`config.mk`:
```
export PLATFORM = asap7
export DESIGN_NAME = alu_seq
export DESIGN_NICKNAME = d
export VERILOG_FILES = /design/src/rtl/alu_seq.sv
export SDC_FILE = /design/constraint.sdc
export NUM_CORES = 1
export LEC_CHECK = 0
export ABC_CLOCK_PERIOD_IN_PS = 600
export BUFFER_PORTS_ARGS = -buffer_cell BUFx2_ASAP7_75t_R
export CORE_MARGIN = 2
export CORE_UTILIZATION = 35
export CORNER = BC
export CTS_BUF_LIST = BUFx4_ASAP7_75t_R BUFx8_ASAP7_75t_R
export DETAILED_ROUTE_END_ITERATION = 7
export GPL_TIMING_DRIVEN = 0
export RECOVER_POWER = 100
export SKIP_LAST_GASP = 1
export SLEW_MARGIN = 20
export SYNTH_ARGS = -nofsm -noshare
export SYNTH_HDL_FRONTEND = slang
export SYNTH_SLANG_ARGS = --single-unit
```
`constraint.sdc`:
```
# times in ps, capacitances in fF
create_clock -name clk -period 600 [get_ports clk]
set_input_delay 120 -clock clk [delete_from_list [all_inputs] [get_ports clk]]
set_output_delay 120 -clock clk [all_outputs]
set_load 1 [all_outputs]
```
`src/rtl/alu_seq.sv`:
```
// Sequential ALU: 1-cycle ADD/SUB/AND/XOR/OR, multi-cycle SHL/SHR (1 bit/cycle) and shift-add MUL.
// Define ALU_SAT_EN to saturate ADD/SUB on signed overflow; otherwise they wrap.
module alu_seq #(
  parameter int WIDTH = 8
) (
  input  logic             clk,
  input  logic             reset,
  input  logic             start,
  input  logic [2:0]       op,
  input  logic [WIDTH-1:0] a,
  input  logic [WIDTH-1:0] b,
  output logic             busy,
  output logic             done,
  output logic [WIDTH-1:0] result,
  output logic             cout,
  output logic             ovr,
  output logic             zero,
  output logic             neg
);
  localparam int SW = $clog2(WIDTH);
  localparam int M  = WIDTH - 1;

  localparam logic [2:0] OP_ADD = 3'b000;
  localparam logic [2:0] OP_SUB = 3'b001;
  localparam logic [2:0] OP_AND = 3'b010;
  localparam logic [2:0] OP_XOR = 3'b011;
  localparam logic [2:0] OP_OR  = 3'b100;
  localparam logic [2:0] OP_SHL = 3'b101;
  localparam logic [2:0] OP_SHR = 3'b110;
  localparam logic [2:0] OP_MUL = 3'b111;

  typedef enum logic {IDLE, EXEC} state_t;

  state_t           state_q, state_d;
  logic [2:0]       op_q, op_d;
  logic [WIDTH-1:0] opa_q, opa_d, hi_q, hi_d, lo_q, lo_d;
  logic [SW-1:0]    cnt_q, cnt_d;
  logic [WIDTH-1:0] result_q, result_d;
  logic             cout_q, cout_d, ovr_q, ovr_d, zero_q, zero_d, neg_q, neg_d;
  logic             busy_q, busy_d, done_q, done_d;

  logic             fin, ncout, novr, nout;
  logic [WIDTH-1:0] nres, step_lo, step_hi;
  logic [WIDTH:0]   sum, madd;
  logic [SW-1:0]    shamt;

  always_comb begin
    state_d  = state_q;
    op_d     = op_q;
    opa_d    = opa_q;
    hi_d     = hi_q;
    lo_d     = lo_q;
    cnt_d    = cnt_q;
    result_d = result_q;
    cout_d   = cout_q;
    ovr_d    = ovr_q;
    zero_d   = zero_q;
    neg_d    = neg_q;
    busy_d   = busy_q;
    done_d   = 1'b0;
    fin      = 1'b0;
    nres     = '0;
    ncout    = 1'b0;
    novr     = 1'b0;
    nout     = 1'b0;
    step_lo  = lo_q;
    step_hi  = hi_q;
    shamt    = b[SW-1:0];
    // op[0] selects subtract: a + ~b + 1
    sum  = {1'b0, a} + {1'b0, b ^ {WIDTH{op[0]}}} + {{WIDTH{1'b0}}, op[0]};
    madd = {1'b0, hi_q} + ({1'b0, opa_q} & {(WIDTH+1){lo_q[0]}});

    case (state_q)
      IDLE: begin
        if (start) begin
          op_d = op;
          case (op)
            OP_ADD, OP_SUB: begin
              nres  = sum[M:0];
              ncout = sum[WIDTH];
              novr  = (op[0] ? (a[M] != b[M]) : (a[M] == b[M])) && (sum[M] != a[M]);
`ifdef ALU_SAT_EN
              if (novr) nres = a[M] ? {1'b1, {M{1'b0}}} : {1'b0, {M{1'b1}}};
`endif
              fin = 1'b1;
            end
            OP_AND: begin nres = a & b; fin = 1'b1; end
            OP_XOR: begin nres = a ^ b; fin = 1'b1; end
            OP_OR:  begin nres = a | b; fin = 1'b1; end
            OP_SHL, OP_SHR: begin
              if (shamt == '0) begin
                nres = a;
                fin  = 1'b1;
              end else begin
                lo_d    = a;
                cnt_d   = shamt - SW'(1);
                state_d = EXEC;
                busy_d  = 1'b1;
              end
            end
            default: begin
              opa_d   = a;
              hi_d    = '0;
              lo_d    = b;
              cnt_d   = SW'(WIDTH - 1);
              state_d = EXEC;
              busy_d  = 1'b1;
            end
          endcase
        end
      end
      default: begin
        case (op_q)
          OP_SHL: begin step_lo = lo_q << 1; nout = lo_q[M]; end
          OP_SHR: begin step_lo = lo_q >> 1; nout = lo_q[0]; end
          default: begin
            step_hi = madd[WIDTH:1];
            step_lo = {madd[0], lo_q[M:1]};
          end
        endcase
        if (cnt_q == '0) begin
          fin     = 1'b1;
          nres    = step_lo;
          ncout   = nout;
          novr    = (op_q == OP_MUL) && (step_hi != '0);
          state_d = IDLE;
          busy_d  = 1'b0;
        end else begin
          cnt_d = cnt_q - SW'(1);
          lo_d  = step_lo;
          hi_d  = step_hi;
        end
      end
    endcase

    if (fin) begin
      result_d = nres;
      cout_d   = ncout;
      ovr_d    = novr;
      zero_d   = (nres == '0);
      neg_d    = nres[M];
      done_d   = 1'b1;
    end
  end

  always_ff @(posedge clk or posedge reset) begin
    if (reset) begin
      state_q  <= IDLE;
      op_q     <= '0;
      opa_q    <= '0;
      hi_q     <= '0;
      lo_q     <= '0;
      cnt_q    <= '0;
      result_q <= '0;
      cout_q   <= 1'b0;
      ovr_q    <= 1'b0;
      zero_q   <= 1'b0;
      neg_q    <= 1'b0;
      busy_q   <= 1'b0;
      done_q   <= 1'b0;
    end else begin
      state_q  <= state_d;
      op_q     <= op_d;
      opa_q    <= opa_d;
      hi_q     <= hi_d;
      lo_q     <= lo_d;
      cnt_q    <= cnt_d;
      result_q <= result_d;
      cout_q   <= cout_d;
      ovr_q    <= ovr_d;
      zero_q   <= zero_d;
      neg_q    <= neg_d;
      busy_q   <= busy_d;
      done_q   <= done_d;
    end
  end

  assign busy   = busy_q;
  assign done   = done_q;
  assign result = result_q;
  assign cout   = cout_q;
  assign ovr    = ovr_q;
  assign zero   = zero_q;
  assign neg    = neg_q;
endmodule
```
Word level (Yosys, flattened, before mapping)

Index checks and enable logic that the tools add are counted.
W data, S select, Z words.

Bitwise logic cells: 7
Multiplexer cells: 48
Reduce and logical (&&, ||, !) cells: 18
Add/subtract/negate cells: 5
Eq/ne operators: 17

Operators by type and width:

| operator             | number |
|---|---|
| $mux W8              | 14 |
| $pmux W8 S5          | 1 |
| $pmux W8 S2          | 2 |
| $mux W1              | 22 |
| $eq A3 B3 Y1 const B | 6 |
| $xor A8 B8 Y8        | 2 |
| $mux W3              | 4 |
| $add A8 B8 Y9        | 1 |
| $add A8 B9 Y9        | 1 |
| $add A9 B1 Y9        | 1 |
| $and A8 B9 Y9        | 1 |
| $logic_not A3 Y1     | 3 |
| $and A8 B8 Y8        | 1 |
| $logic_not A8 Y1     | 1 |
| $or A8 B8 Y8         | 1 |
| $pmux W1 S2          | 4 |
| $reduce_and A4 Y1    | 2 |
| $reduce_bool A8 Y1   | 1 |
| $reduce_or A7 Y1     | 1 |
| $eq A3 B2 Y1 const B | 2 |
| $ne A2 B1 Y1 const B | 3 |
| $pmux W3 S2          | 1 |
| $reduce_and A3 Y1    | 2 |
| $reduce_or A2 Y1     | 3 |
| other kinds (11)     | 15 |

Bits in registers: 45
Input bits: 22
Word-level logic and storage cells: 108

Longest topological paths before layout

Gate-level depths: netlist of the first run.

Depth after elaboration: 8
Gate-level depth with buffers: 17
Gate-level depth less buffers: 13

Worst setup path before layout of the first run

Ideal clock, no wire load.

Path kind: in2reg
Start: input op[0]
End: register zero_q (netlist: zero)
Setup time: 14.8 ps
Arrival time: 425.8 ps
Cell stages on the path: 17
Buffers on the path: 4
Path slack: 159.4 ps
Cells stage by stage: BUFx6f INVx1 BUFx3 BUFx3 OAI21x1 FAx1 BUFx4f NOR2x1 MAJx2 AND2x2 OR4x1 OA211x2 OR3x1 XNOR2x2 AOI21x1 AND4x1 AO32x2

Cells in the longest elaborated chain, start to end: 7

Ends and longest elaborated chain:

| element                | line | RTL |
|---|---|---|
| start: declaration     | 9    | `input logic [2:0] op,` |
| $xor A8 B8 Y8          | 70   | `sum = {1'b0, a} + {1'b0, b ^ {WIDTH{op[0]}}} + {{WIDTH{1'b0}}, op[0]};` |
| $add A8 B8 Y9          | 70   |  |
| $add A9 B1 Y9          | 70   |  |
| $pmux W8 S5            | 77   | `case (op)` |
| $mux W8                | 75   | `if (start) begin` |
| $mux W8                | 73   | `case (state_q)` |
| $logic_not A8 Y1       | 140  | `zero_d = (nres == '0);` |
| end signal: assignment | 171  | `zero_q <= zero_d;` |
| end: declaration       | 39   | `logic cout_q, cout_d, ovr_q, ovr_d, zero_q, zero_d, neg_q, neg_d;` |

Parallel ways exist; a longest one is shown, timed or not.
A chain may end at the register's enable or synchronous reset.

Worst setup path after layout of the first run

Ends and elaborated chain as after synthesis.

==> results of run 1 <==
[placed cells by master (no fill, tap or decap), types with 2 or more instances in the layout]
cell,n
OR3x1,22
INVx1,55
BUFx2,51
DFFASRHQNx1,44
AO21x1,40
AOI21x1,13
OAI22x1,4
FAx1,3
TIEHIx1,44
BUFx4,7
OA211x2,23
XNOR2x1,2
AO32x1,8
OA22x2,4
AND4x1,3
OR2x2,16
INVx3,2
INVx4,2
AND3x1,27
OA222x2,3
AO211x2,2
XNOR2x2,20
OR4x1,4
NAND2x1,30
XOR2x2,11
OAI21x1,12
MAJx2,7
AO221x1,7
BUFx3,2
AOI211x1,3
AND2x2,26
OA21x2,44
AND5x1,2
NOR2x1,24
[final cells by class]
class	count	share of cell area [%]
timing repair buffer	21	2.206
clock buffer	6	0.9874
buffer	36	4.076
tap	96	4.034
tie	44	2.773
clock inverter	2	0.2521
multi-input combinational	369	57.96
sequential	44	24.03
inverter	57	3.676
[logic make-up after synthesis]
kind of cell | after synthesis | share of synthesized area (%)
AO/OA/AOI/OAI | 170 | 31.13
AND/OR/NAND/NOR | 156 | 22.25
buffers and inverters | 93 | 8.909
flip-flops | 44 | 26.68
XOR/XNOR | 33 | 8.512
adder cells (fa/ha/maj) | 10 | 2.449
other | 1 | 0.06996
[flip-flops by register name, summed over array words and instances (netlist names)]
name	flops
opa_q	8
ovr	1
busy	1
hi_q	8
done	1
zero	1
state_q	1
lo_q	8
cnt_q	3
op_q	3
result	8
cout	1
[power by group through the flow]
| stage | combinational (W) | sequential, W | clock (W) |
|---|---|---|---|
| after floorplan | 0.000502 | 0.000242 | 0 |
| after global placement | 0.000570 | 0.000250 | 0 |
| after detailed placement | 0.000574 | 0.000250 | 0 |
| after CTS | 0.000576 | 0.000247 | 0.0000695 |
| after global routing | 0.000602 | 0.000251 | 0.0000728 |
| final | 0.000573 | 0.000246 | 0.0000682 |
[worst paths after layout]
path	start	endpoint	slack [ps]	depth (start not counted)
setup / recovery	op[0]	zero	157	17
max in group asynchronous	reset	cnt_q[2]	407	2
setup reg to reg	lo_q[0]	ovr	194	15
hold reg to reg	result[1]	result[1]	39	1
min in group asynchronous	reset	opa_q[4]	137	2
hold / removal	result[1]	result[1]	39	1
[per-layer routing]
layer,up-vias,share of wire [%],GRT usage (%)
M7,-,0,0
M6,0,0,0
M5,0,2.9,1.467
M4,32,6.9,1.488
M3,227,48,11.57
M2,2730,42,14.04
M1,1853,-,-
[per-stage QoR]
step / cell area [sq um] / hold WS, ps / std cells
floorplan: 64.40 / 36.86 / 550
global placement: 68.73 / 38.64 / 667
detailed placement: 68.74 / 39.22 / 667
CTS: 69.60 / 39.26 / 675
global route: 69.40 / 40.37 / 675
finish: 69.40 / 38.77 / 675
==> impl_metrics.csv, run 1 <==
group,metric,value,unit
critical_path,path_buf_inv,5,
cells_and_area,nFillCells,880,
critical_path,cpPeakStageDelay,28,ps
cells_and_area,synthToLayoutAreaGrowth,11.01,%
synthesis,yosys_register_bits,44,
synthesis,synth_area,62.52,sq um
drt,finalWirelength,1.473,mm
critical_path,arrival,474,ps
synthesis,yosysTopAreaCell,"DFFASRHQNx1",
critical_path,worstSetupPathType,"input pin to flip-flop",
critical_path,worst-path-max-fanout,10,
worst_hold_path,min_path_type,"flip-flop to flip-flop",
sta,tightest_slew,286.8,ps
critical_path,crit_path_frequent_cell,"BUFx2",
cts,cts_setup_buffers,0,
sta,setup_slack,157.5,ps
placed_design,hpwl,1.168,mm
pwr,switching_share,41.52,%
global_route,grt_overflow,0,
drt,first_pass_iters,3,
drt,routedWlPerCell,2.182,microns
synthesis,syn-mean-instance-area,0.1233,sq um
placed_design,routabilityCongestion,0.5980,
pwr,power_switching,0.0003684,W
pwr,p_leak,38.82,nW
pwr,p_comb_share,64.6,%
sta,finalSetupViolCount,0,
placed_design,pre_cts_slack,138.5,ps
pwr,ir_drop,2.919,mV
pwr,p_per_area,12790,nW/um^2
cts,clk_latency,45,ps
drt,ant_nets,0,
synthesis,yosys.cell_count.top_type,"INVx1",
critical_path,cpLargestDelayFamily,"buffers and inverters",
cts,cts_tree,"built",
global_route,grt_max_degree,45,
cts,cts.sink_count,44,
synthesis,ys_seq_area_share,26.68,%
pwr,power.share.clock,7.7,%
cells_and_area,drive_gt1_share,39.38,%
drt,initialDrtViolationCount,132,
synthesis,synth_area_leaders,"DFFASRHQNx1, OA21x2, AO21x1, XNOR2x2, OA211x2",
pwr,p_int,0.0005189,W
synthesis,async_flop_share,100.0,%
critical_path,crit_chain,"BUFx2 > INVx1 > BUFx2 > BUFx2 > OAI21x1 > FAx1 > BUFx2 > NOR2x1 > MAJx2 > AND2x2 > OR4x1 > OA211x2 > OR3x1 > XNOR2x2 > AOI21x1 > AND4x1 > AO32x2",
sta,finalHoldViolations,0,
critical_path,worst_path_max_delay_cell,"BUFx2",
floorplan,core,172.2,sq um
drt,m3_wirelength,712,microns
sta,finalClockSkew,3.431,ps
cells_and_area,finalNetCount,603,
floorplan,die-area,301.5,sq um
global_route,grt_pass1_wl,2.325,mm
placed_design,io_buffers,21,
floorplan,rows,48,
pwr,seqPwrFrac,27.8,%
drt,drt_drc_violations_left,0,
cts,cts.htree.levels,2,
sta,relSlewSlack,10.36,%
global_route,grt_use_total,5.901,%
drt,wl_m4,101,microns
floorplan,die_h,17.37,microns
cells_and_area,multi_input_area,40.23,sq um
global_route,grt_pass1_vias,4360,
critical_path,required,632,ps
synthesis,synth_top_area_share,26.68,%
sta,fmax,2260,MHz
sta,grt_setup_unrepaired,"no",
floorplan,fp.dieW,17.37,microns
synthesis,synth_ff_type,"DFFASRHQNx1",
critical_path,critPathLaunchType,"input pin",
floorplan,io_pins,36,
cts,cts_buffers,5,
synthesis,syn_inst,507,
cts,cts_hold_buf,0,
sta,finalMaxSlewViolations,0,
floorplan,start_util,36.31,%
drt,vias,4842,
drt,vias_per_cell,7.173,
outcome,status,"complete, no violations",
sta,tns,0,ps
cells_and_area,regArea,16.68,sq um
cts,clk_pin_slew,19,ps
cells_and_area,final_util,40.31,%
cts,cts_resized,0,
synthesis,ys_top_cells_by_count,"INVx1, DFFASRHQNx1, OA21x2",
flow_run,max-cap-violations,0,
cells_and_area,antenna_cells,0,
pwr,total_power,0.0008873,W
critical_path,cp-end-kind,"flip-flop",
sta,fin_crit_sh,73.75,%
synthesis,ys.warnings.count,1,
cts,cts.root.buffer_cell,"BUFx4",
synthesis,ys_types,44,
sta,post-route-min-period,442.5,ps
drt,wl_m2,617,microns
cts,clk_path_buf_depth,2,
(Power assumes the default switching activity.)
==> inputs of run 2 (changes only) <==
--- a/config.mk
+++ b/config.mk
@@ -5,7 +5,8 @@
 export SDC_FILE = /design/constraint.sdc
 export NUM_CORES = 1
 export LEC_CHECK = 0
-export ABC_CLOCK_PERIOD_IN_PS = 600
+export ABC_AREA = 1
+export ABC_CLOCK_PERIOD_IN_PS = 390
 export BUFFER_PORTS_ARGS = -buffer_cell BUFx2_ASAP7_75t_R
 export CORE_MARGIN = 2
 export CORE_UTILIZATION = 35
==> constraint.sdc (replaced) <==
# times in ps, capacitances in fF
create_clock -name clk -period 390 [get_ports clk]
set_input_delay 78 -clock clk [delete_from_list [all_inputs] [get_ports clk]]
set_output_delay 78 -clock clk [all_outputs]
set_load 1 [all_outputs]
==> impl_metrics.csv, run 2 <==
group,metric,value,unit
synthesis,ys_types,39,
sta,finalClockSkew,2.526,ps
pwr,p_per_area,17950,nW/um^2
critical_path,crit_path_frequent_cell,"OAI21x1",
cells_and_area,finalNetCount,608,
pwr,ir_drop,3.662,mV
global_route,grt_use_total,5.527,%
cts,cts_resized,0,
sta,relSlewSlack,10.48,%
synthesis,ys_seq_area_share,27.98,%
floorplan,core,164.5,sq um
sta,finalMaxSlewViolations,0,
critical_path,cpPeakStageDelay,39,ps
global_route,grt_pass1_wl,2.024,mm
cts,clk_path_buf_depth,2,
synthesis,async_flop_share,100.0,%
global_route,grt_pass1_vias,3967,
cells_and_area,layout_commonest_cell,"INVx1",
drt,initialDrtViolationCount,77,
drt,first_pass_iters,4,
sta,fin_crit_sh,75.86,%
cts,cts.root.buffer_cell,"BUFx4",
placed_design,pre_cts_slack,86.88,ps
cts,cts.sink_count,44,
synthesis,synth_top_area_share,27.98,%
drt,wl_m4,91,microns
sta,tns,0,ps
placed_design,placedInstanceArea,66.06,sq um
synthesis,synth_area,59.60,sq um
synthesis,ys.warnings.count,1,
critical_path,worst_path_max_delay_cell,"FAx1",
placed_design,hpwl,1.062,mm
drt,ant_nets,0,
cts,cts_hold_buf,0,
critical_path,worstSetupPathType,"input pin to flip-flop",
synthesis,syn-mean-instance-area,0.1173,sq um
synthesis,yosys_register_bits,44,
drt,routedWlPerCell,1.894,microns
pwr,p_leak,34.06,nW
global_route,grt_overflow,0,
cts,cts.htree.levels,2,
critical_path,path_buf_inv,3,
cells_and_area,antenna_cells,0,
global_route,grt_max_degree,45,
critical_path,cpLargestDelayFamily,"buffers and inverters",
drt,drt_drc_violations_left,0,
cells_and_area,final_area,66.41,sq um
synthesis,yosysTopAreaCell,"DFFASRHQNx1",
drt,finalWirelength,1.284,mm
drt,vias,4318,
flow_run,max-cap-violations,0,
synthesis,yosys.cell_count.top_type,"INVx1",
sta,finalSetupViolCount,0,
floorplan,io_pins,36,
floorplan,die_h,17.05,microns
synthesis,synth_area_leaders,"DFFASRHQNx1, NOR2x1, AOI21x1, AO21x1, OAI21x1",
synthesis,synth_ff_type,"DFFASRHQNx1",
drt,vias_per_cell,6.369,
sta,tightest_slew,286.5,ps
critical_path,required,421,ps
floorplan,start_util,36.24,%
critical_path,critPathLaunchType,"input pin",
worst_hold_path,min_path_type,"flip-flop to flip-flop",
critical_path,crit_chain,"BUFx2 > BUFx2 > INVx1 > OAI21x1 > FAx1 > NOR3x1 > AOI21x1 > OAI21x1 > OAI21x1 > NAND2x1 > NOR3x1 > NAND2x1 > NOR3x1 > NAND2x1 > OAI21x1",
cells_and_area,synthToLayoutAreaGrowth,11.42,%
outcome,status,"complete, no violations",
floorplan,rows,47,
sta,grt_setup_unrepaired,"no",
cts,cts_tree,"built",
sta,post-route-min-period,295.8,ps
sta,fmax,3380,MHz
critical_path,worst-path-max-fanout,10,
cells_and_area,drive_gt1_share,21.75,%
critical_path,arrival,327,ps
cts,clk_latency,45,ps
floorplan,die-area,290.7,sq um
sta,hold_slack,38.10,ps
cts,clk_pin_slew,20,ps
floorplan,fp.dieW,17.05,microns
placed_design,routabilityCongestion,0.5807,
pwr,total_power,0.001192,W
sta,setup_slack,94.17,ps
drt,m3_wirelength,635,microns
cells_and_area,final_cell_mix,"INVx1, NOR2x1, AO21x1",
synthesis,syn_inst,508,
drt,wl_m2,530,microns
sta,finalHoldViolations,0,
cts,cts_buffers,5,
cts,cts_setup_buffers,0,
critical_path,cp-end-kind,"flip-flop",
placed_design,io_buffers,25,
synthesis,ys_top_cells_by_count,"INVx1, NOR2x1, AO21x1",
==> run 2: cell count changes in the layout (fill, tap and decap cells not counted), moves of 20 or more <==
cell,before,now
AOI21x1,13,36
INVx1,55,85
NOR2x1,24,61
OA211x2,23,1
OA21x2,44,14
OAI21x1,12,35
OR3x1,22,2
==> run 2: through the flow <==
step                      utilization [%]  std cells
after floorplan                         -        551
final                               40.38        678
after global routing                40.38        678
after CTS                           40.69        678
after detailed placement            40.17        670
after global placement              40.16        670
==> run 2: layout make-up <==
type / count / area, sq um
Buffer: 23 / 1.720
Fill cell: 863 / 98.05
Sequential cell: 44 / 16.68
Tap cell: 94 / 2.741
Inverter: 89 / 3.951
Timing Repair Buffer: 25 / 1.823
Clock inverter: 2 / 0.1750
Tie cell: 44 / 1.925
Clock buffer: 6 / 0.6853
Multi-Input combinational cell: 351 / 36.71
==> run 2: layer usage <==
layer  global-route usage, %  part of all wire [%]  up-vias
M7                         0                     0        -
M6                         0                     0        0
M5                     1.367                   2.0        0
M4                     1.722                   7.1       27
M3                     11.10                    49      162
M2                     12.58                    41     2405
M1                         -                     -     1724
==> run 2: cells by family (layout without fill, tap and decap cells) <==
| logic type | Yosys count | after routing | synth area share (%) |
|---|---|---|---|
| simple gates | 173 | 173 | 26.91 |
| flops | 44 | 44 | 27.98 |
| compound gates | 157 | 157 | 28.96 |
| buf+inv | 112 | 145 | 10.15 |
| other cells | 1 | 44 | 0.07339 |
| fa+ha+maj | 4 | 4 | 1.248 |
| xor+xnor | 17 | 17 | 4.672 |
==> run 2: final timing paths <==
kind                            from         to  slack [ps]  cells past startpoint
max                            op[0]       zero          94                     15
min                        result[3]  result[3]          38                      1
max reg2reg                  lo_q[0]        ovr         106                     12
min reg2reg                result[3]  result[3]          38                      1
max in group asynchronous      reset    lo_q[2]         242                      2
min in group asynchronous      reset    hi_q[7]          97                      2
==> run 2: where the power goes <==
part	internal, W	total [W]	switching [W]	leakage (nW)
clock	0.0000456	0.000107	0.0000616	0.663
sequential	0.000282	0.000339	0.0000569	5.00
combinational	0.000325	0.000746	0.000420	28.4
total	0.000653	0.00119	0.000539	34.1
==> inputs of run 3 (changes only) <==
--- a/config.mk
+++ b/config.mk
@@ -6,7 +6,7 @@
 export NUM_CORES = 1
 export LEC_CHECK = 0
 export ABC_AREA = 1
-export ABC_CLOCK_PERIOD_IN_PS = 390
+export ABC_CLOCK_PERIOD_IN_PS = 310
 export BUFFER_PORTS_ARGS = -buffer_cell BUFx2_ASAP7_75t_R
 export CORE_MARGIN = 2
 export CORE_UTILIZATION = 35
==> constraint.sdc (replaced) <==
# times in ps, capacitances in fF
create_clock -name clk -period 310 [get_ports clk]
set_input_delay 62 -clock clk [delete_from_list [all_inputs] [get_ports clk]]
set_output_delay 62 -clock clk [all_outputs]
set_load 1 [all_outputs]
==> impl_metrics.csv, run 3 (synthesis gave the netlist of run 2 again) <==
group,metric,value,unit
outcome,status,"complete, no violations",
cts,clk_latency,45,ps
cts,cts.sink_count,44,
critical_path,path_buf_inv,1,
global_route,grt_pass1_vias,3967,
sta,finalHoldViolations,0,
drt,routedWlPerCell,1.892,microns
critical_path,cp-startpoint,"lo_q[0]",
sta,fin_crit_sh,91.66,%
sta,hold_slack,37.84,ps
critical_path,worst-path-stages,12,
flow_run,max-cap-violations,0,
drt,m3_wirelength,636,microns
placed_design,hpwl,1.062,mm
drt,vias,4339,
critical_path,cp-end-kind,"flip-flop",
floorplan,io_pins,36,
cts,cts_setup_buffers,0,
cells_and_area,final_util,40.59,%
cts,cts_resized,0,
worst_hold_path,min_path_type,"input pin to flip-flop",
pwr,total_power,0.001502,W
floorplan,start_util,36.24,%
critical_path,critPathLaunchType,"flip-flop",
placed_design,routabilityCongestion,0.5807,
critical_path,regToRegSetupSlack,26,ps
drt,first_pass_iters,4,
global_route,grt_max_degree,45,
critical_path,rr_endpoint,"ovr",
cells_and_area,drive_gt1_share,22.09,%
drt,drt_drc_violations_left,0,
placed_design,io_buffers,25,
sta,post-route-min-period,284.2,ps
cts,cts.htree.levels,2,
drt,vias_per_cell,6.400,
cells_and_area,antenna_cells,0,
sta,finalClockSkew,2.696,ps
sta,finalMaxSlewViolations,0,
sta,finalSetupViolCount,0,
floorplan,die-area,290.7,sq um
global_route,grt_overflow,0,
floorplan,die_h,17.05,microns
critical_path,worstSetupPathType,"flip-flop to flip-flop",
cts,cts_tree,"built",
drt,finalWirelength,1.283,mm
drt,wl_m4,92,microns
drt,initialDrtViolationCount,76,
sta,fmax,3519,MHz
cts,cts_buffers,5,
cts,clk_path_buf_depth,2,
sta,tns,0,ps
drt,wl_m2,528,microns
critical_path,setup.worst_path.end,"ovr",
cells_and_area,nFillCells,859,
floorplan,fp.dieW,17.05,microns
critical_path,worst_path_max_delay_cell,"DFFASRHQNx1",
sta,tightest_slew,286.4,ps
drt,ant_nets,0,
critical_path,cpLargestDelayFamily,"simple AND/OR/NAND/NOR gates",
floorplan,rows,47,
cells_and_area,final_cell_mix,"INVx1, NOR2x1, AO21x1",
pwr,ir_drop,4.607,mV
critical_path,arrival,316,ps
critical_path,reg2reg_depth,12,
global_route,grt_use_total,5.527,%
pwr,p_leak,34.47,nW
critical_path,r2r-start,"lo_q[0]",
sta,relSlewSlack,10.50,%
pwr,p_per_area,22500,nW/um^2
cts,cts_hold_buf,0,
critical_path,cpPeakStageDelay,44,ps
critical_path,required,342,ps
critical_path,crit_chain,"BUFx2 > OR3x1 > FAx1 > FAx1 > NOR2x1 > AO21x1 > NOR2x1 > NAND2x1 > NOR2x1 > NAND2x1 > NOR3x1 > OAI21x1",
critical_path,crit_path_frequent_cell,"NOR2x1",
cells_and_area,layout_commonest_cell,"INVx1",
global_route,grt_pass1_wl,2.024,mm
sta,grt_setup_unrepaired,"no",
cells_and_area,final_area,66.76,sq um
cells_and_area,synthToLayoutAreaGrowth,12.01,%
cts,cts.root.buffer_cell,"BUFx4",
cts,clk_pin_slew,20,ps
placed_design,placedInstanceArea,66.06,sq um
floorplan,core,164.5,sq um
critical_path,worst-path-max-fanout,10,
cells_and_area,finalNetCount,608,
## run 3: cell types whose count changed in the layout (fill, tap and decap cells not counted)
cell / previous run / this run
BUFx12f: 0 / 1
BUFx2: 45 / 43
BUFx6f: 0 / 1
INVx1: 85 / 84
INVx3: 0 / 1
NAND2x1: 45 / 44
NAND2x2: 2 / 3
## run 3: area by class of cell
class | count | area (sq um) | share of cell area, %
multi-input combinational | 351 | 36.77 | 55.08
sequential | 44 | 16.68 | 24.98
inverter | 89 | 3.980 | 5.962
tap | 94 | 2.741 | 4.106
buffer | 23 | 1.983 | 2.970
tie | 44 | 1.925 | 2.883
timing repair buffer | 25 | 1.823 | 2.730
clock buffer | 6 | 0.6853 | 1.026
clock inverter | 2 | 0.1750 | 0.2621
## run 3: power breakdown
part / internal [W] / leakage (nW) / total (W) / switching, W
Clock: 0.0000574 / 0.663 / 0.000135 / 0.0000776
Sequential: 0.000355 / 5.00 / 0.000427 / 0.0000716
Combinational: 0.000411 / 28.8 / 0.000940 / 0.000529
## run 3: how the worst min path moves through the flow
stage                         start   endpoint  slack, ps  cells after the start
after global routing           a[2]   opa_q[2]         36                      2
after global placement    result[3]  result[3]         38                      1
after floorplan           result[3]  result[3]         37                      1
after detailed placement  result[3]  result[3]         38                      1
final                          a[2]   opa_q[2]         38                      2
after CTS                      a[2]   opa_q[2]         36                      2
## run 3: per-layer routing
layer	GRT usage, %	vias to the layer above	part of all wire [%]
M6	0	0	0
M5	1.367	0	2.0
M4	1.722	27	7.2
M3	11.10	164	50
M7	0	-	0
M1	-	1724	-
M2	12.58	2424	41
## run 3: through the flow
step	worst slack (ps)	instances
5_1_grt	16.82	678
4_1_cts	30.84	678
6_report	25.84	678
3_5_place_dp	22.88	670
3_3_place_gp	24.79	670
2_1_floorplan	38.63	551
